--- config.mk ---
export PLATFORM = asap7
export DESIGN_NAME = pipeline_run_ctrl_flat
export DESIGN_NICKNAME = d
export VERILOG_FILES = /design/src/rtl/pipeline_run_ctrl_if.sv /design/src/rtl/pipeline_run_ctrl.sv /design/src/flat_wrapper.sv
export SDC_FILE = /design/constraint.sdc
export NUM_CORES = 1
export LEC_CHECK = 0
export ABC_CLOCK_PERIOD_IN_PS = 250
export BUFFER_PORTS_ARGS = -buffer_cell BUFx2_ASAP7_75t_R
export CAP_MARGIN = 40
export CORE_MARGIN = 1.5
export CORE_UTILIZATION = 54
export CORNER = BC
export CTS_CLUSTER_DIAMETER = 20
export DETAILED_ROUTE_END_ITERATION = 10
export PLACE_DENSITY = 0.85
export SLEW_MARGIN = 15
export SYNTH_ARGS = -nofsm -noshare
export SYNTH_HDL_FRONTEND = slang
export SYNTH_SLANG_ARGS = --single-unit
--- constraint.sdc ---
# times in ps, capacitances in fF
create_clock -name clk -period 250 [get_ports clk]
set_clock_uncertainty 10 [all_clocks]
set_input_delay 50 -clock clk [delete_from_list [all_inputs] [get_ports clk]]
set_output_delay 50 -clock clk [all_outputs]
set_load 1 [all_outputs]
--- src/rtl/pipeline_run_ctrl_if.sv ---
// Control/status bundle between the run/halt sequencer and the core front end.
// master drives requests and fetch context; slave is the sequencer itself.
interface pipeline_run_ctrl_if #(
  parameter int PC_W  = 8,
  parameter int CNT_W = 16
);
  logic             start_i;
  logic             halt_i;
  logic             step_i;
  logic             fetch_ok_i;
  logic [PC_W-1:0]  pc_f_i;
  logic             bp_en_i;
  logic [PC_W-1:0]  bp_addr_i;
  logic             clr_cnt_i;
  logic             run_en_o;
  logic             halted_o;
  logic             bp_hit_o;
  logic [2:0]       state_o;
  logic [CNT_W-1:0] cycle_cnt_o;
  logic [CNT_W-1:0] fetch_cnt_o;

  modport master (
    output start_i, halt_i, step_i, fetch_ok_i, pc_f_i, bp_en_i, bp_addr_i, clr_cnt_i,
    input  run_en_o, halted_o, bp_hit_o, state_o, cycle_cnt_o, fetch_cnt_o
  );

  modport slave (
    input  start_i, halt_i, step_i, fetch_ok_i, pc_f_i, bp_en_i, bp_addr_i, clr_cnt_i,
    output run_en_o, halted_o, bp_hit_o, state_o, cycle_cnt_o, fetch_cnt_o
  );
endinterface

--- src/rtl/pipeline_run_ctrl.sv ---
// Run/halt/single-step sequencer producing the fetch-side enable for the 5-stage core.
// Define RUN_CTRL_BREAKPOINT_EN to build the PC breakpoint and resume-skip logic.
module pipeline_run_ctrl #(
  parameter int HOLD_CYCLES  = 2,
  parameter int DRAIN_CYCLES = 4,
  parameter int PC_W         = 8,
  parameter int CNT_W        = 16
) (
  input  logic               clk,
  input  logic               rst,
  pipeline_run_ctrl_if.slave bus
);

  typedef enum logic [2:0] {
    S_HOLD   = 3'd0,
    S_HALTED = 3'd1,
    S_RUN    = 3'd2,
    S_STEP   = 3'd3,
    S_DRAIN  = 3'd4
  } state_e;

  localparam int TMR_MAX = (HOLD_CYCLES > DRAIN_CYCLES) ? HOLD_CYCLES : DRAIN_CYCLES;
  localparam int TMR_W   = (TMR_MAX < 2) ? 1 : $clog2(TMR_MAX);
  localparam logic [TMR_W-1:0] HOLD_LAST  = TMR_W'(HOLD_CYCLES - 1);
  localparam logic [TMR_W-1:0] DRAIN_LAST = TMR_W'(DRAIN_CYCLES - 1);

  state_e           state_q, state_d;
  logic [TMR_W-1:0] tmr_q, tmr_d;
  logic             halted_q, halted_d;
  logic [CNT_W-1:0] cycle_cnt_q, cycle_cnt_d;
  logic [CNT_W-1:0] fetch_cnt_q, fetch_cnt_d;
  logic             run_en_s, fetch_s, arm_s, bp_stop_s, bp_match_s, bp_hit_s;

  // Next-state and fetch-enable decode; the breakpoint gates the enable in the same cycle.
  always_comb begin
    state_d   = state_q;
    tmr_d     = tmr_q;
    run_en_s  = 1'b0;
    arm_s     = 1'b0;
    bp_stop_s = 1'b0;
    case (state_q)
      S_HOLD: begin
        if (tmr_q == HOLD_LAST) begin
          state_d = S_HALTED;
          tmr_d   = {TMR_W{1'b0}};
        end else begin
          tmr_d = tmr_q + TMR_W'(1);
        end
      end
      S_HALTED: begin
        if (bus.halt_i) begin
          state_d = S_HALTED;
        end else if (bus.start_i) begin
          state_d = S_RUN;
          arm_s   = 1'b1;
        end else if (bus.step_i) begin
          state_d = S_STEP;
          arm_s   = 1'b1;
        end else begin
          state_d = S_HALTED;
        end
      end
      S_RUN: begin
        run_en_s  = ~bp_match_s;
        bp_stop_s = bp_match_s;
        if (bus.halt_i | bp_match_s) begin
          state_d = S_DRAIN;
          tmr_d   = {TMR_W{1'b0}};
        end else begin
          state_d = S_RUN;
        end
      end
      S_STEP: begin
        run_en_s = 1'b1;
        if (bus.halt_i | bus.fetch_ok_i) begin
          state_d = S_DRAIN;
          tmr_d   = {TMR_W{1'b0}};
        end else begin
          state_d = S_STEP;
        end
      end
      S_DRAIN: begin
        if (tmr_q == DRAIN_LAST) begin
          state_d = S_HALTED;
          tmr_d   = {TMR_W{1'b0}};
        end else begin
          tmr_d = tmr_q + TMR_W'(1);
        end
      end
      default: begin
        state_d = S_HALTED;
        tmr_d   = {TMR_W{1'b0}};
      end
    endcase
  end

  assign fetch_s  = run_en_s & bus.fetch_ok_i;
  assign halted_d = (state_d == S_HALTED);

  // Counter update; a clear overrides a coincident increment.
  always_comb begin
    cycle_cnt_d = cycle_cnt_q;
    fetch_cnt_d = fetch_cnt_q;
    if (bus.clr_cnt_i) begin
      cycle_cnt_d = {CNT_W{1'b0}};
      fetch_cnt_d = {CNT_W{1'b0}};
    end else begin
      if (state_q != S_HOLD) begin
        cycle_cnt_d = cycle_cnt_q + CNT_W'(1);
      end else begin
        cycle_cnt_d = cycle_cnt_q;
      end
      if (fetch_s) begin
        fetch_cnt_d = fetch_cnt_q + CNT_W'(1);
      end else begin
        fetch_cnt_d = fetch_cnt_q;
      end
    end
  end

  // Sequencer and counter registers.
  always_ff @(posedge clk or negedge rst) begin
    if (!rst) begin
      state_q     <= S_HOLD;
      tmr_q       <= {TMR_W{1'b0}};
      halted_q    <= 1'b0;
      cycle_cnt_q <= {CNT_W{1'b0}};
      fetch_cnt_q <= {CNT_W{1'b0}};
    end else begin
      state_q     <= state_d;
      tmr_q       <= tmr_d;
      halted_q    <= halted_d;
      cycle_cnt_q <= cycle_cnt_d;
      fetch_cnt_q <= fetch_cnt_d;
    end
  end

`ifdef RUN_CTRL_BREAKPOINT_EN
  logic            skip_q, skip_d, bp_hit_q, bp_hit_d;
  logic [PC_W-1:0] bp_addr_s;

  // Skip lets a resume from the breakpoint PC fetch that instruction exactly once.
  assign bp_addr_s  = bus.bp_addr_i;
  assign bp_match_s = bus.bp_en_i & (bus.pc_f_i == bp_addr_s) & ~skip_q;

  // Skip flag and sticky hit flag update.
  always_comb begin
    skip_d   = skip_q;
    bp_hit_d = bp_hit_q;
    if (arm_s) begin
      skip_d   = 1'b1;
      bp_hit_d = 1'b0;
    end else if (fetch_s) begin
      skip_d = 1'b0;
    end else begin
      skip_d = skip_q;
    end
    if (bp_stop_s) begin
      bp_hit_d = 1'b1;
    end else begin
      bp_hit_d = bp_hit_d;
    end
  end

  // Breakpoint state registers.
  always_ff @(posedge clk or negedge rst) begin
    if (!rst) begin
      skip_q   <= 1'b0;
      bp_hit_q <= 1'b0;
    end else begin
      skip_q   <= skip_d;
      bp_hit_q <= bp_hit_d;
    end
  end

  assign bp_hit_s = bp_hit_q;
`else
  logic [PC_W-1:0] unused_bp_addr_s;
  logic            unused_bp_s;

  assign bp_match_s       = 1'b0;
  assign bp_hit_s         = 1'b0;
  assign unused_bp_addr_s = bus.bp_addr_i ^ bus.pc_f_i;
  assign unused_bp_s      = bus.bp_en_i ^ arm_s ^ bp_stop_s;
`endif

  assign bus.run_en_o    = run_en_s;
  assign bus.halted_o    = halted_q;
  assign bus.bp_hit_o    = bp_hit_s;
  assign bus.state_o     = state_q;
  assign bus.cycle_cnt_o = cycle_cnt_q;
  assign bus.fetch_cnt_o = fetch_cnt_q;

endmodule

--- src/flat_wrapper.sv ---
// flat-port wrapper written by rule: the top's interface ports become plain ports
module pipeline_run_ctrl_flat 
#(
  parameter int HOLD_CYCLES  = 2,
  parameter int DRAIN_CYCLES = 4,
  parameter int PC_W         = 8,
  parameter int CNT_W        = 16
)
  (clk, rst, bus_start_i, bus_halt_i, bus_step_i, bus_fetch_ok_i, bus_pc_f_i, bus_bp_en_i, bus_bp_addr_i, bus_clr_cnt_i, bus_run_en_o, bus_halted_o, bus_bp_hit_o, bus_state_o, bus_cycle_cnt_o, bus_fetch_cnt_o);
  pipeline_run_ctrl_if #(.PC_W(PC_W), .CNT_W(CNT_W)) bus_i ();
  input  logic clk;
  input  logic rst;
  input wire logic [$bits(bus_i.start_i)-1:0] bus_start_i;
  input wire logic [$bits(bus_i.halt_i)-1:0] bus_halt_i;
  input wire logic [$bits(bus_i.step_i)-1:0] bus_step_i;
  input wire logic [$bits(bus_i.fetch_ok_i)-1:0] bus_fetch_ok_i;
  input wire logic [$bits(bus_i.pc_f_i)-1:0] bus_pc_f_i;
  input wire logic [$bits(bus_i.bp_en_i)-1:0] bus_bp_en_i;
  input wire logic [$bits(bus_i.bp_addr_i)-1:0] bus_bp_addr_i;
  input wire logic [$bits(bus_i.clr_cnt_i)-1:0] bus_clr_cnt_i;
  output wire logic [$bits(bus_i.run_en_o)-1:0] bus_run_en_o;
  output wire logic [$bits(bus_i.halted_o)-1:0] bus_halted_o;
  output wire logic [$bits(bus_i.bp_hit_o)-1:0] bus_bp_hit_o;
  output wire logic [$bits(bus_i.state_o)-1:0] bus_state_o;
  output wire logic [$bits(bus_i.cycle_cnt_o)-1:0] bus_cycle_cnt_o;
  output wire logic [$bits(bus_i.fetch_cnt_o)-1:0] bus_fetch_cnt_o;
  assign bus_i.start_i = bus_start_i;
  assign bus_i.halt_i = bus_halt_i;
  assign bus_i.step_i = bus_step_i;
  assign bus_i.fetch_ok_i = bus_fetch_ok_i;
  assign bus_i.pc_f_i = bus_pc_f_i;
  assign bus_i.bp_en_i = bus_bp_en_i;
  assign bus_i.bp_addr_i = bus_bp_addr_i;
  assign bus_i.clr_cnt_i = bus_clr_cnt_i;
  assign bus_run_en_o = bus_i.run_en_o;
  assign bus_halted_o = bus_i.halted_o;
  assign bus_bp_hit_o = bus_i.bp_hit_o;
  assign bus_state_o = bus_i.state_o;
  assign bus_cycle_cnt_o = bus_i.cycle_cnt_o;
  assign bus_fetch_cnt_o = bus_i.fetch_cnt_o;
  pipeline_run_ctrl #(.HOLD_CYCLES(HOLD_CYCLES), .DRAIN_CYCLES(DRAIN_CYCLES), .PC_W(PC_W), .CNT_W(CNT_W)) u_core (.clk(clk), .rst(rst), .bus(bus_i));
endmodule
== Word level (Yosys, flattened, before mapping) ==
Index checks and enable logic that the tools add are counted.

* Register bits: 38
* Bits in latches: 0
* Memory bits (writable): 0
* ROM bits: 0
* Input bits: 24
* Memories: 0

* $add $sub $neg: 3
* Multipliers: 0
* Div/mod/pow operators: 0
* $lt $le $gt $ge: 0
* Eq/ne operators: 9
* Shifts and indexed selects: 0
* Multiplexer cells: 18
* Bitwise logic cells: 3
* Reductions and logical operators: 6

{| class="wikitable"
|+ Operator list
! operator !! number
|-
| 2-to-1 mux 16 bit || 4
|-
| adder 16 x 1 -> 16 bit (second input constant) || 2
|-
| 2-to-1 mux 3 bit || 6
|-
| one-hot mux 3 bit (5 select lines) || 1
|-
| 2-to-1 mux 2 bit || 5
|-
| one-hot mux 2 bit (5 select lines) || 1
|-
| equality test 3 x 1 -> 1 bit (second input constant) || 2
|-
| equality test 3 x 2 -> 1 bit (second input constant) || 2
|-
| nonzero test 2 bit || 2
|-
| equality test 3 bit (second input constant) || 1
|-
| zero test 3 bit || 1
|-
| AND reduction 3 bit || 1
|-
| nonzero test 3 bit || 1
|-
| adder 2 x 1 -> 2 bit (second input constant) || 1
|-
| equality test 2 x 1 -> 1 bit (second input constant) || 1
|-
| equality test 2 bit (second input constant) || 1
|-
| inequality test 2 x 1 -> 1 bit (second input constant) || 1
|-
| inequality test 2 bit (second input constant) || 1
|-
| OR reduction 2 bit || 1
|-
| bitwise AND 1 bit || 1
|-
| 2-to-1 mux 1 bit || 1
|-
| inverter 1 bit || 1
|-
| OR 1 bit || 1
|}

== Depth between registers and ports, before layout ==
Gate-level depths: netlist (run 1).

* Word-level depth: 6
* Depth in mapped cells: 6
* Mapped depth without buffers: 4

== Worst setup path after synthesis (run 1) ==
Ideal clock, no wire load.

* Kind: reg2reg
* From: reg u_core.fetch_cnt_q[1] (netlist: u_core.bus.fetch_cnt_o[1])
* To: reg u_core.fetch_cnt_q[13] (netlist: u_core.bus.fetch_cnt_o[13])
* Arrival time: 176.4 ps
* Data required time: 225.0 ps
* Setup slack: 48.6 ps
* Cell stages (with the launch flop): 6
* Cell sequence: DFFASRHQNx1 OR4x1 OR4x2 BUFx6f OR5x1 OAI21x1

* Cells in the longest elaborated chain, start to end: 3

{| class="wikitable"
|+ Ends and longest elaborated chain
! element !! RTL line !! RTL
|-
| from (decl) || pipeline_run_ctrl.sv:31 || <nowiki>logic [CNT_W-1:0] fetch_cnt_q, fetch_cnt_d;</nowiki>
|-
| from (signal assigned) || pipeline_run_ctrl.sv:128 || <nowiki>fetch_cnt_q <= {CNT_W{1'b0}};</nowiki>
|-
| from (signal assigned) || pipeline_run_ctrl.sv:134 || <nowiki>fetch_cnt_q <= fetch_cnt_d;</nowiki>
|-
| adder 16 x 1 -> 16 bit || pipeline_run_ctrl.sv:114 || <nowiki>fetch_cnt_d = fetch_cnt_q + CNT_W'(1);</nowiki>
|-
| 2-to-1 mux 16 bit || pipeline_run_ctrl.sv:113 || <nowiki>if (fetch_s) begin</nowiki>
|-
| 2-to-1 mux 16 bit || pipeline_run_ctrl.sv:104 || <nowiki>if (bus.clr_cnt_i) begin</nowiki>
|}

Every way passes these cells. The select of a mux whose other input is x is not followed.
A chain may end at the register's enable or synchronous reset.

== Worst setup path after layout (run 1) ==
* From: reg u_core.state_q[1] (netlist: u_core.bus.state_o[1])
* To: reg u_core.cycle_cnt_q[10] (netlist: u_core.bus.cycle_cnt_o[10])

* Cells in the longest elaborated chain, start to end: 2

{| class="wikitable"
|+ Ends and longest elaborated chain
! element !! RTL line !! RTL
|-
| from (decl) || pipeline_run_ctrl.sv:27 || <nowiki>state_e state_q, state_d;</nowiki>
|-
| from (signal assigned) || pipeline_run_ctrl.sv:130 || <nowiki>state_q <= state_d;</nowiki>
|-
| nonzero test 3 bit || pipeline_run_ctrl.sv:108 || <nowiki>if (state_q != S_HOLD) begin</nowiki>
|-
| nonzero test 2 bit (no line) || n/a ||
|-
| to (signal assigned) || pipeline_run_ctrl.sv:127 || <nowiki>cycle_cnt_q <= {CNT_W{1'b0}};</nowiki>
|-
| to (signal assigned) || pipeline_run_ctrl.sv:133 || <nowiki>cycle_cnt_q <= cycle_cnt_d;</nowiki>
|-
| to (decl) || pipeline_run_ctrl.sv:30 || <nowiki>logic [CNT_W-1:0] cycle_cnt_q, cycle_cnt_d;</nowiki>
|}

Every way passes these cells.

==> results.env, run 1 <==
TRITONCTS='done'
WORST_SKEW_PAIR.LATE_LATENCY_PS=40
TOTAL_POWER_uW=529.9
STATIC-LEAKAGE-POWER_nW=18.60
SYNTH_CELLS=238
CP_MAX_STAGE_CELL='DFFASRHQNx1_ASAP7_75t_R'
PWR_DENSITY_CELL_mW_PER_MM2=13580
CPPEAKSTAGEDELAY_PS=69
P_SW_uW=208.1
ANTENNA_CELLS=0
SYN_TO_FINAL_GROWTH_PCT=20.05
DRV.MAX_CAP_VIOLATION_COUNT=0
CRITICAL_PATH.ENDPOINT_TYPE='register'
PLACE.GP.CONGESTION=0.5579
SYNTH.YOSYS.SEQ_AREA_SHARE_PCT=44.32
ROUTE.FINAL.WIRE_LENGTH_UM=609
RSZ0062_AT_GRT='no'
HOLD_VIOLATIONS=0
NNETSFINAL=344
CTS_NUM_SINKS=38
WORST-ENDPOINT-ARRIVAL_PS=250
MIN_PERIOD_OVER_PERIOD_PCT=92.92
MAPPEDNETLISTAREA_SQ_UM=32.50
HPWL_AFTER_DPL_UM=468.9
P_SW_SHARE_PCT=39.27
NUMBER_OF_REGISTER_BITS_INFERRED_BY_SYNTHESIS=38
TIMING.MAX_SLEW.REL_SLACK_PCT=60.90
SETUP-TNS-FINAL_PS=0
DRIVE_ABOVE_1_SHARE_PCT=30.53
CHIPHEIGHT_UM=10.76
NUM_IO_PINS=62
FINAL_SLEW_VIOL_COUNT=0
DIE_WIDTH_UM=10.76
INSERTED_CLOCK_BUFFERS=5
NUMBER_OF_INSTANCES_RESIZED_DURING_POST_CTS_REPAIR=0
H-TREE-DEPTH=2
SHARE_OF_THE_CORE_FILLED_WITH_CELLS_IN_THE_FINAL_LAYOUT_PCT=66.83
SYNTH.LIB_CELLS_USED.DISTINCT=36
FLOORPLAN.CORE_AREA_SQ_UM=58.38
SLEW_AT_THE_PIN_WITH_THE_WORST_MAX_SLEW_SLACK_PS=125.1
POWER.SEQUENTIAL.FRACTION_PCT=38.4
RUN_STATUS='completed'
WORST_HOLD_PATH_TYPE='in -> async'
INITIAL_UTILIZATION_PCT=55.67
TIMING_WORST_SETUP_PATH_TYPE='reg -> reg'
FINAL_DESIGN_AREA_NO_FILL_SQ_UM=39.02
PWR-SHARE-CLK_PCT=24.6
IR_WORST_VDD_mV=4.859
DETAILROUTE.VIA_COUNT=2425
GRT_UTIL_ALL_LAYERS_PCT=6.627
MINIMUM_HOLD_SLACK_PS=16.58
GRT_PASS1_VIAS=2267
POSTCTSSETUPBUFFERS=0
LAYOUT.CELLS.MOST_COMMON_LIST='BUFx2_ASAP7_75t_R, INVx1_ASAP7_75t_R, DFFASRHQNx1_ASAP7_75t_R, TIEHIx1_ASAP7_75t_R, AND3x1_ASAP7_75t_R'
REMAINING_DRC_ERRORS=0
MAXIMUM_NUMBER_OF_PINS_ON_ONE_NET_BEFORE_GLOBAL_ROUTE_REPAIR=39
ROUTE.ANTENNA.REMAINING_NETS=0
DRTITER0DRC=29
ROW_COUNT=28
CRITICAL_PATH.N_BUFFERS_INVERTERS=0
ROUTE.DETAILED.WL_PER_INST_UM=1.615
DESIGN.DIE.AREA_SQ_UM=115.7
DRT_FIRST_PASS_ITERS=4
CTS_MAX_PATH_BUFFERS=2
SYNTHARSTFLOPSHARE_PCT=100.0
COMB_POWER_SHARE_PCT=37.0
YS_WARN_COUNT=1
CTS-ROOT-BUF='BUFx2_ASAP7_75t_R'
MIN_PERIOD_PS=232.3
DATA_REQUIRED_TIME_AT_THE_WORST_ENDPOINT_PS=267
PLACED_AREA_SQ_UM=38.33
WORSTSETUPSTARTPOINTTYPE='register'
FMAX_MHz=4305
PLACE.PORT_BUFFERS=43
GRT_PASS1_WL_UM=994
FINALSETUPVIOLATIONS=0
SYN_AVG_CELL_AREA_SQ_UM=0.1366
VIA_PER_INST=6.432
HOLDBUFCOUNTCTS=0
POWER_REPORT.INTERNAL_TOTAL_uW=321.8
FINAL_COMMON_CELL='BUFx2_ASAP7_75t_R'
CRIT_PATH_CELLS='AND3x1 -> AOI211x1 -> AO21x1 -> AOI21x1'
CRIT_FANOUT=10
PATH_CLK_SLEW_PS=28
CP_TOP_FAMILY='compound AO/OA/AOI/OAI gates'
GLOBALROUTEOVERFLOWTOTAL=0
POSTSYNTH.TOPFLOPCELL='DFFASRHQNx1_ASAP7_75t_R'
## metrics by stage
step,setup slack (ps),cells
6_report,17.71,377
4_1_cts,18.81,377
3_3_place_gp,23.61,369
2_1_floorplan,48.62,275
3_5_place_dp,22.92,369
5_1_grt,9.256,377
## synthesized netlist by cell type (3+ instances only)
library cell	instances	area, sq um
XNOR2x2_ASAP7_75t_R	5	0.8019
AND4x1_ASAP7_75t_R	3	0.3062
AND2x2_ASAP7_75t_R	10	0.8748
NAND2x1_ASAP7_75t_R	7	0.6124
NOR2x1_ASAP7_75t_R	10	0.8748
OR2x2_ASAP7_75t_R	10	0.8748
DFFASRHQNx1_ASAP7_75t_R	38	14.41
OR3x4_ASAP7_75t_R	4	0.5249
AND3x1_ASAP7_75t_R	22	1.925
OAI21x1_ASAP7_75t_R	10	1.166
OR4x1_ASAP7_75t_R	10	1.021
AO32x1_ASAP7_75t_R	3	0.3499
AO21x1_ASAP7_75t_R	10	0.8748
OR3x1_ASAP7_75t_R	12	1.050
BUFx2_ASAP7_75t_R	4	0.2916
INVx1_ASAP7_75t_R	45	1.968
OA21x2_ASAP7_75t_R	4	0.4082
AND5x1_ASAP7_75t_R	5	0.5832
## sequential cells by signal, indices dropped and copies added, names as in the netlist
signal / count
u_core.bus.state_o: 3
u_core.tmr_q: 2
u_core.bus.cycle_cnt_o: 16
u_core.bus.halted_o: 1
u_core.bus.fetch_cnt_o: 16
## power by group through the flow
| stage | sequential [mW] | clock, mW | combinational, mW |
|---|---|---|---|
| floorplan | 0.195 | 0 | 0.185 |
| finish | 0.204 | 0.130 | 0.196 |
| CTS | 0.204 | 0.131 | 0.197 |
| detailed placement | 0.209 | 0 | 0.196 |
| global route | 0.205 | 0.136 | 0.205 |
| global placement | 0.208 | 0 | 0.194 |
## logic make-up (layout without fill, tap and decap cells)
| logic type | after synthesis | in the layout | share of synthesized area (%) |
|---|---|---|---|
| simple gates | 98 | 98 | 28.67 |
| buf+inv | 56 | 102 | 9.242 |
| compound gates | 39 | 39 | 15.03 |
| flops | 38 | 38 | 44.32 |
| xor+xnor | 5 | 5 | 2.467 |
| other cells | 2 | 39 | 0.2692 |
## cell type report
type / count / area, sq um
well taps: 56 / 1.633
fillers: 330 / 19.36
tie cells: 39 / 1.706
multi-input cells: 142 / 15.00
clock inverters: 2 / 0.1458
clock buffers: 6 / 0.5395
flip-flops and latches: 38 / 14.41
inverters: 47 / 2.100
repair buffers: 47 / 3.485
## layer usage
metal	GRT usage, %	routed length [um]	vias to the layer above
M7	0	0	-
M6	0	0	0
M5	1.697	19	0
M4	2.424	54	31
M3	14.58	327	149
M2	13.34	208	1322
M1	-	-	923
## path summary, 6_finish.rpt
check,start,end,slack (ps),depth (start not counted)
max,u_core.bus.state_o[1],u_core.bus.cycle_cnt_o[10],18,4
min,rst,u_core.bus.fetch_cnt_o[4],17,1
max reg2reg,u_core.bus.state_o[1],u_core.bus.cycle_cnt_o[10],18,4
min reg2reg,u_core.bus.cycle_cnt_o[10],u_core.bus.cycle_cnt_o[10],33,1
max in group asynchronous,rst,u_core.bus.fetch_cnt_o[14],185,1
min in group clk,bus_step_i,u_core.bus.state_o[1],26,4
(Power assumes the default switching activity.)
==> run 2, diff against run 1 <==
--- a/config.mk
+++ b/config.mk
@@ -5,7 +5,7 @@
 export SDC_FILE = /design/constraint.sdc
 export NUM_CORES = 1
 export LEC_CHECK = 0
-export ABC_CLOCK_PERIOD_IN_PS = 250
+export ABC_CLOCK_PERIOD_IN_PS = 220
 export BUFFER_PORTS_ARGS = -buffer_cell BUFx2_ASAP7_75t_R
 export CAP_MARGIN = 40
 export CORE_MARGIN = 1.5
==> constraint.sdc (replaced) <==
# times in ps, capacitances in fF
create_clock -name clk -period 220 [get_ports clk]
set_clock_uncertainty 10 [all_clocks]
set_input_delay 44 -clock clk [delete_from_list [all_inputs] [get_ports clk]]
set_output_delay 44 -clock clk [all_outputs]
set_load 1 [all_outputs]
==> results.env, run 2 (same netlist as run 1, synthesis figures left out) <==
MIN_PERIOD_PS=213.6  # -18.71 ps
ROUTE.DETAILED.WL_PER_INST_UM=1.599  # -1.0%
REG2REG_TO='u_core.bus.cycle_cnt_o[10]'
CRIT_FANOUT=9  # -1
FMAX_MHz=4682  # +8.8%
TRITONCTS='done'
ANTENNA_CELLS=0  # unchanged
CRITPATHLAUNCH='u_core.bus.state_o[1]'
WORST_HOLD_PATH_TYPE='in -> async'
PLACE.PORT_BUFFERS=43  # unchanged
TIMING_WORST_SETUP_PATH_TYPE='reg -> reg'
CTS_MAX_PATH_BUFFERS=2  # unchanged
DRV.MAX_CAP_VIOLATION_COUNT=0  # unchanged
VIA_PER_INST=6.263  # -2.6%
FINAL_DESIGN_AREA_NO_FILL_SQ_UM=39.86  # +2.2%
DIE_WIDTH_UM=10.76  # unchanged
FINALSETUPVIOLATIONS=0  # unchanged
P_SW_SHARE_PCT=35.95  # -3.3 points
ROW_COUNT=28  # unchanged
FLOORPLAN.CORE_AREA_SQ_UM=58.38  # unchanged
PLACE.GP.CONGESTION=0.5547  # -0.57%
GRT_UTIL_ALL_LAYERS_PCT=6.859  # +0.23 points
STATIC-LEAKAGE-POWER_nW=19.82  # +6.6%
CTS-ROOT-BUF='BUFx2_ASAP7_75t_R'
SLEW_AT_THE_PIN_WITH_THE_WORST_MAX_SLEW_SLACK_PS=124.6  # -0.5632 ps
GLOBALROUTEOVERFLOWTOTAL=0  # unchanged
POWER.SEQUENTIAL.FRACTION_PCT=34.5  # -3.9 points
MINIMUM_HOLD_SLACK_PS=12.27  # -4.308 ps
HOLD_VIOLATIONS=0  # unchanged
CHIPHEIGHT_UM=10.76  # unchanged
FF2FF_SETUP_SLACK_PS=6  # -11 ps
ROUTE.ANTENNA.REMAINING_NETS=0  # unchanged
DATA_REQUIRED_TIME_AT_THE_WORST_ENDPOINT_PS=236  # -32 ps
LAYOUT.CELLS.MOST_COMMON_LIST='BUFx2_ASAP7_75t_R, INVx1_ASAP7_75t_R, DFFASRHQNx1_ASAP7_75t_R, TIEHIx1_ASAP7_75t_R, AND3x1_ASAP7_75t_R'
FINAL_SLEW_VIOL_COUNT=0  # unchanged
PWR-SHARE-CLK_PCT=27.2  # +2.6 points
RUN_STATUS='completed'
RSZ0062_AT_GRT='no'
MIN_PERIOD_OVER_PERIOD_PCT=97.09  # +4.2 points
INITIAL_UTILIZATION_PCT=55.67  # unchanged
WORST-ENDPOINT-ARRIVAL_PS=229  # -20 ps
SETUP-TNS-FINAL_PS=0  # unchanged
HOLDBUFCOUNTCTS=0  # unchanged
CTS_NUM_SINKS=38  # unchanged
WORSTSETUPSTARTPOINTTYPE='register'
CRITICAL_PATH.ENDPOINT_TYPE='register'
PWR_DENSITY_CELL_mW_PER_MM2=16150  # +19%
POWER_REPORT.INTERNAL_TOTAL_uW=412.4  # +28%
DRT_FIRST_PASS_ITERS=4  # unchanged
NUM_IO_PINS=62  # unchanged
GRT_PASS1_WL_MM=1.046  # +5.2%
TIMING.MAX_SLEW.REL_SLACK_PCT=61.07  # +0.18 points
GRT_PASS1_VIAS=2373  # +4.7%
R2R_CELLS=4  # unchanged
FINAL_COMMON_CELL='BUFx2_ASAP7_75t_R'
DESIGN.DIE.AREA_SQ_UM=115.7  # unchanged
WORST_SKEW_PAIR.LATE_LATENCY_PS=39  # about the same
NNETSFINAL=352  # +2.3%
COMB_POWER_SHARE_PCT=38.3  # +1.3 points
REMAINING_DRC_ERRORS=0  # unchanged
DETAILROUTE.VIA_COUNT=2405  # -0.82%
PLACED_AREA_SQ_UM=38.94  # +1.6%
HPWL_AFTER_DPL_UM=480.7  # +2.5%
H-TREE-DEPTH=2  # unchanged
P_SW_uW=231.5  # +11%
INSERTED_CLOCK_BUFFERS=5  # unchanged
SYN_TO_FINAL_GROWTH_PCT=22.66
PATH_CLK_SLEW_PS=25  # -3 ps
DRTITER0DRC=58  # +100%
ROUTE.FINAL.WIRE_LENGTH_UM=614  # +0.82%
NFILLCELLS=314  # -4.8%
REG_TO_REG_STARTPOINT='u_core.bus.state_o[1]'
DRIVE_ABOVE_1_SHARE_PCT=32.01  # +1.5 points
MAXIMUM_NUMBER_OF_PINS_ON_ONE_NET_BEFORE_GLOBAL_ROUTE_REPAIR=39  # unchanged
IR_WORST_VDD_mV=5.267  # +8.4%
[run 2: cell types whose count changed in the layout (fill, tap and decap cells not counted)]
cell,delta
BUFx12_ASAP7_75t_R,+2
BUFx3_ASAP7_75t_R,+8
BUFx8_ASAP7_75t_R,-1
INVx3_ASAP7_75t_R,-2
[run 2: cell type report]
| type | count | area [sq um] | share of cell area (%) |
|---|---|---|---|
| Inverter | 47 | 2.100 | 5.267 |
| Clock buffer | 7 | 0.8311 | 2.085 |
| Tie cell | 39 | 1.706 | 4.279 |
| Timing Repair Buffer | 55 | 4.184 | 10.50 |
| Multi-Input combinational cell | 142 | 15.00 | 37.64 |
| Tap cell | 56 | 1.633 | 4.097 |
| Sequential cell | 38 | 14.41 | 36.14 |
[run 2: worst max-delay path by stage]
stage	slack, ps	to
after floorplan	19	u_core.bus.fetch_cnt_o[13]
after global placement	14	u_core.bus.cycle_cnt_o[10]
after detailed placement	13	u_core.bus.cycle_cnt_o[10]
after CTS	5	bus_run_en_o
after global routing	0.1	u_core.bus.cycle_cnt_o[10]
final	6	u_core.bus.cycle_cnt_o[10]
[run 2: timing repair]
item	4_1_cts	5_1_grt
resized for setup	0	0
setup endpoints to repair	0	1
endpoints found under the hold margin	0	0
setup buffers	0	1
[run 2: through the flow]
stage | util, % | std cells | power [mW] | worst slack (ps)
after CTS | 68.13 | 383 | 0.6418 | 5.330
final | 68.28 | 384 | 0.6440 | 6.412
after floorplan | - | 275 | 0.4318 | 18.62
after global placement | 66.71 | 376 | 0.4666 | 14.41
after global routing | 68.28 | 384 | 0.6669 | 0.1181
after detailed placement | 66.71 | 376 | 0.4694 | 12.59
[run 2: routing by layer]
metal / vias to the layer above / global-route usage [%] / wire length, um
M1: 938 / - / -
M2: 1316 / 14.52 / 226
M3: 122 / 14.58 / 319
M4: 29 / 2.210 / 46
M5: 0 / 1.956 / 22
M6: 0 / 0 / 0
M7: - / 0 / 0
[run 2: power by group through the flow]
stage | sequential [mW] | clock, mW | combinational [mW]
6_report | 0.222 | 0.175 | 0.247
5_1_grt | 0.224 | 0.183 | 0.260
4_1_cts | 0.222 | 0.177 | 0.243
3_5_place_dp | 0.228 | 0 | 0.242
3_3_place_gp | 0.227 | 0 | 0.240
2_1_floorplan | 0.222 | 0 | 0.210
[run 2: critical path, stage by stage, from the launching register on]
cell,delay [ps]
DFFASRHQNx1_ASAP7_75t_R,52
AND3x1_ASAP7_75t_R,42
AOI211x1_ASAP7_75t_R,55
AO21x1_ASAP7_75t_R,29
AOI21x1_ASAP7_75t_R,10
==> run 3, diff against run 2 <==
--- a/config.mk
+++ b/config.mk
@@ -5,15 +5,17 @@
 export SDC_FILE = /design/constraint.sdc
 export NUM_CORES = 1
 export LEC_CHECK = 0
-export ABC_CLOCK_PERIOD_IN_PS = 220
+export ABC_AREA = 1
+export ABC_CLOCK_PERIOD_IN_PS = 260
 export BUFFER_PORTS_ARGS = -buffer_cell BUFx2_ASAP7_75t_R
 export CAP_MARGIN = 40
 export CORE_MARGIN = 1.5
-export CORE_UTILIZATION = 54
+export CORE_UTILIZATION = 59
 export CORNER = BC
 export CTS_CLUSTER_DIAMETER = 20
 export DETAILED_ROUTE_END_ITERATION = 10
-export PLACE_DENSITY = 0.85
+export MAX_ROUTING_LAYER = M5
+export PLACE_DENSITY = 0.91
 export SLEW_MARGIN = 15
 export SYNTH_ARGS = -nofsm -noshare
 export SYNTH_HDL_FRONTEND = slang
==> constraint.sdc (replaced) <==
# times in ps, capacitances in fF
create_clock -name clk -period 260 [get_ports clk]
set_clock_uncertainty 10 [all_clocks]
set_input_delay 52 -clock clk [delete_from_list [all_inputs] [get_ports clk]]
set_output_delay 52 -clock clk [all_outputs]
set_load 1 [all_outputs]
==> results.env, run 3 <==
POST-PLACE-WS_PS=63.76  # +51.17 ps
HOLD_VIOLATIONS=0  # unchanged
PATH_CLK_SLEW_PS=26  # about the same
GRT_UTIL_ALL_LAYERS_PCT=8.932  # +2.1 points
MAPPEDNETLISTAREA_SQ_UM=35.44  # +9.1%
CRITICAL_PATH.ENDPOINT_TYPE='output port'
WORST_SKEW_PAIR.LATE_LATENCY_PS=39  # about the same
YOSYSTOPAREACELLSHARE_PCT=40.64  # -3.7 points
DATA_REQUIRED_TIME_AT_THE_WORST_ENDPOINT_PS=198  # -38 ps
MIN_PERIOD_OVER_PERIOD_PCT=89.07
SYN_TO_FINAL_GROWTH_PCT=19.54
DETAILROUTE.VIA_COUNT=2396  # -0.37%
WORST_HOLD_PATH_TYPE='in -> reg'
FF2FF_SETUP_SLACK_PS=57  # +51 ps
POWER_REPORT.INTERNAL_TOTAL_uW=325.3  # -21%
HPWL_AFTER_DPL_UM=477.9  # -0.58%
POSTSYNTH.TOPFLOPCELL='DFFASRHQNx1_ASAP7_75t_R'
POSTCTSSETUPBUFFERS=0  # unchanged
YS_WARN_COUNT=1  # unchanged
LIBRARY_CELL_OCCUPYING_THE_MOST_AREA_IN_THE_POST_SYNTHESIS_NETLIST='DFFASRHQNx1_ASAP7_75t_R'
NUMBER_OF_INSTANCES_RESIZED_DURING_POST_CTS_REPAIR=0  # unchanged
WORST-ENDPOINT-ARRIVAL_PS=170  # -60 ps
CPPEAKSTAGEDELAY_PS=71  # +16 ps
CTS_NUM_SINKS=38  # unchanged
CP_MAX_STAGE_CELL='DFFASRHQNx1_ASAP7_75t_R'
DRT_FIRST_PASS_ITERS=3  # -1
H-TREE-DEPTH=2  # unchanged
PLACE.PORT_BUFFERS=43  # unchanged
SHARE_OF_THE_CORE_FILLED_WITH_CELLS_IN_THE_FINAL_LAYOUT_PCT=72.58  # +4.3 points
POWER.SEQUENTIAL.FRACTION_PCT=34.6  # about the same
DRV.MAX_CAP_VIOLATION_COUNT=0  # unchanged
GRT_PASS1_VIAS=2300  # -3.1%
SETUP-TNS-FINAL_PS=0  # unchanged
INITIAL_UTILIZATION_PCT=60.71  # +5.0 points
PWR_DENSITY_CELL_mW_PER_MM2=13400  # -17%
POST_SYNTH_MOST_FREQUENT_CELLS='INVx1_ASAP7_75t_R, NAND2x1_ASAP7_75t_R, DFFASRHQNx1_ASAP7_75t_R'
NFILLCELLS=316  # +0.64%
VIA_PER_INST=5.816  # -7.1%
TRITONCTS='done'
NUM_IO_PINS=62  # unchanged
PWR-SHARE-CLK_PCT=27.5  # +0.3 points
TIMING.MAX_SLEW.REL_SLACK_PCT=61.33  # +0.26 points
RSZ0062_AT_GRT='no'
MIN_PERIOD_PS=231.6
CTS-ROOT-BUF='BUFx2_ASAP7_75t_R'
SYNTH.YOSYS.SEQ_AREA_SHARE_PCT=40.64  # -3.7 points
HOLDBUFCOUNTCTS=0  # unchanged
DRTITER0DRC=44  # -24%
CRIT_FANOUT=5  # -4
FINAL_SLEW_VIOL_COUNT=0  # unchanged
WORST_SLACK_PS=28.43  # +22.01 ps
NNETSFINAL=379  # +7.7%
FMAX_MHz=4318
CTS_MAX_PATH_BUFFERS=2  # unchanged
SLEW_AT_THE_PIN_WITH_THE_WORST_MAX_SLEW_SLACK_PS=123.7  # -0.8189 ps
DIE_WIDTH_UM=10.75  # about the same
GRT_PASS1_WL_MM=1.014  # -3.1%
WORSTSETUPSTARTPOINTTYPE='register'
ANTENNA_CELLS=0  # unchanged
TIMING_WORST_SETUP_PATH_TYPE='reg -> out'
P_SW_SHARE_PCT=42.71  # +6.8 points
GLOBALROUTEOVERFLOWTOTAL=0  # unchanged
RUN_STATUS='completed'
COMB_POWER_SHARE_PCT=37.9  # -0.4 points
ROW_COUNT=28  # unchanged
INSERTED_CLOCK_BUFFERS=5  # unchanged
FINAL_COMMON_CELL='INVx1_ASAP7_75t_R'
DRIVE_ABOVE_1_SHARE_PCT=26.69  # -5.3 points
ROUTE.FINAL.WIRE_LENGTH_UM=602  # -2.0%
FLOORPLAN.CORE_AREA_SQ_UM=58.38  # unchanged
DESIGN.DIE.AREA_SQ_UM=115.6  # -0.13%
ROUTE.DETAILED.WL_PER_INST_UM=1.461  # -8.6%
SYNTH_CELLS=272  # +14%
MAXIMUM_NUMBER_OF_PINS_ON_ONE_NET_BEFORE_GLOBAL_ROUTE_REPAIR=39  # unchanged
YOSYS.CELL_COUNT.TOP_TYPE='INVx1_ASAP7_75t_R'
CHIPHEIGHT_UM=10.75  # about the same
CRIT_PATH_CELLS='NAND2x1 -> INVx1 -> BUFx2'
PLACE.GP.CONGESTION=0.5380  # -3.0%
P_SW_uW=242.5  # +4.8%
IR_WORST_VDD_mV=4.208  # -20%
ROUTE.ANTENNA.REMAINING_NETS=0  # unchanged
LAYOUT.CELLS.MOST_COMMON_LIST='INVx1_ASAP7_75t_R, BUFx2_ASAP7_75t_R, NAND2x1_ASAP7_75t_R'
MINIMUM_HOLD_SLACK_PS=20.06  # +7.788 ps
REMAINING_DRC_ERRORS=0  # unchanged
SYNTH.LIB_CELLS_USED.DISTINCT=33  # -8.3%
SYNTHTOPCELLSBYAREA='DFFASRHQNx1_ASAP7_75t_R, NAND2x1_ASAP7_75t_R, NOR2x1_ASAP7_75t_R, INVx1_ASAP7_75t_R, OAI21x1_ASAP7_75t_R'
STATIC-LEAKAGE-POWER_nW=19.66  # -0.79%
SYNTHARSTFLOPSHARE_PCT=100.0  # unchanged
FINALSETUPVIOLATIONS=0  # unchanged
NUMBER_OF_REGISTER_BITS_INFERRED_BY_SYNTHESIS=38  # unchanged
TOTAL_POWER_uW=567.9  # -12%
SYN_AVG_CELL_AREA_SQ_UM=0.1303  # -4.6%
==> run 3: cell types whose count changed after synthesis, sizes merged, moves of 8 or more <==
cell	before	now
NOR2	10	44
OR3	16	1
OR4	11	2
OR2	10	2
NAND2	7	49
INV	47	58
==> run 3: final cells by class <==
cell class,instances,area [sq um],share of cell area [%]
multi-input cells,169,17.77,41.95
clock buffers,7,0.8311,1.961
inverters,58,2.726,6.435
tie cells,39,1.706,4.026
repair buffers,44,3.222,7.605
clock inverters,1,0.07290,0.1721
flip-flops and latches,38,14.41,34.00
well taps,56,1.633,3.854
==> run 3: per-stage QoR <==
stage	instance area, sq um	instances
after floorplan	37.06	309
after global placement	41.47	404
after detailed placement	41.47	404
after CTS	42.37	412
after global routing	42.37	412
final	42.37	412
==> run 3: final timing paths <==
kind | end | cells past startpoint | from
worst max-delay path | bus_run_en_o | 3 | u_core.bus.state_o[2]
worst min-delay path | u_core.bus.fetch_cnt_o[2] | 2 | bus_clr_cnt_i
worst max register to register | u_core.bus.cycle_cnt_o[5] | 6 | u_core.bus.state_o[1]
worst min register to register | u_core.bus.fetch_cnt_o[14] | 1 | u_core.bus.fetch_cnt_o[14]
max in group asynchronous | u_core.bus.fetch_cnt_o[13] | 1 | rst
min in group asynchronous | u_core.bus.cycle_cnt_o[10] | 1 | rst
==> run 3: logic make-up (layout without fill, tap and decap cells) <==
logic type      Yosys count  count (layout)  synth area share (%)
simple gates            130             130                 37.68
buf+inv                  63             110                 8.968
compound gates           39              39                 12.46
flops                    38              38                 40.64
other cells               2              39                0.2468
==> run 3: worst max-delay path: cells and delay by family, from the launching register on <==
kind / cells / cell delay, ps
DFF: 1 / 71
buffers and inverters: 2 / 28
and+or+nand+nor: 1 / 30
==> run 3: power by group through the flow <==
| stage | logic, mW | registers, mW | clock network, mW |
|---|---|---|---|
| floorplan | 0.182 | 0.194 | 0 |
| global placement | 0.213 | 0.201 | 0 |
| detailed placement | 0.216 | 0.201 | 0 |
| CTS | 0.216 | 0.196 | 0.157 |
| global route | 0.227 | 0.198 | 0.163 |
| finish | 0.215 | 0.197 | 0.156 |
==> run 3: routing by layer <==
layer | routed length, um | up-vias | part of all wire (%) | global-route usage (%)
M7 | 0 | - | 0 | -
M6 | 0 | 0 | 0 | -
M5 | 30 | 0 | 5.0 | 2.841
M4 | 47 | 30 | 7.8 | 1.533
M3 | 296 | 129 | 49 | 13.95
M2 | 226 | 1287 | 38 | 15.08
M1 | - | 950 | - | -
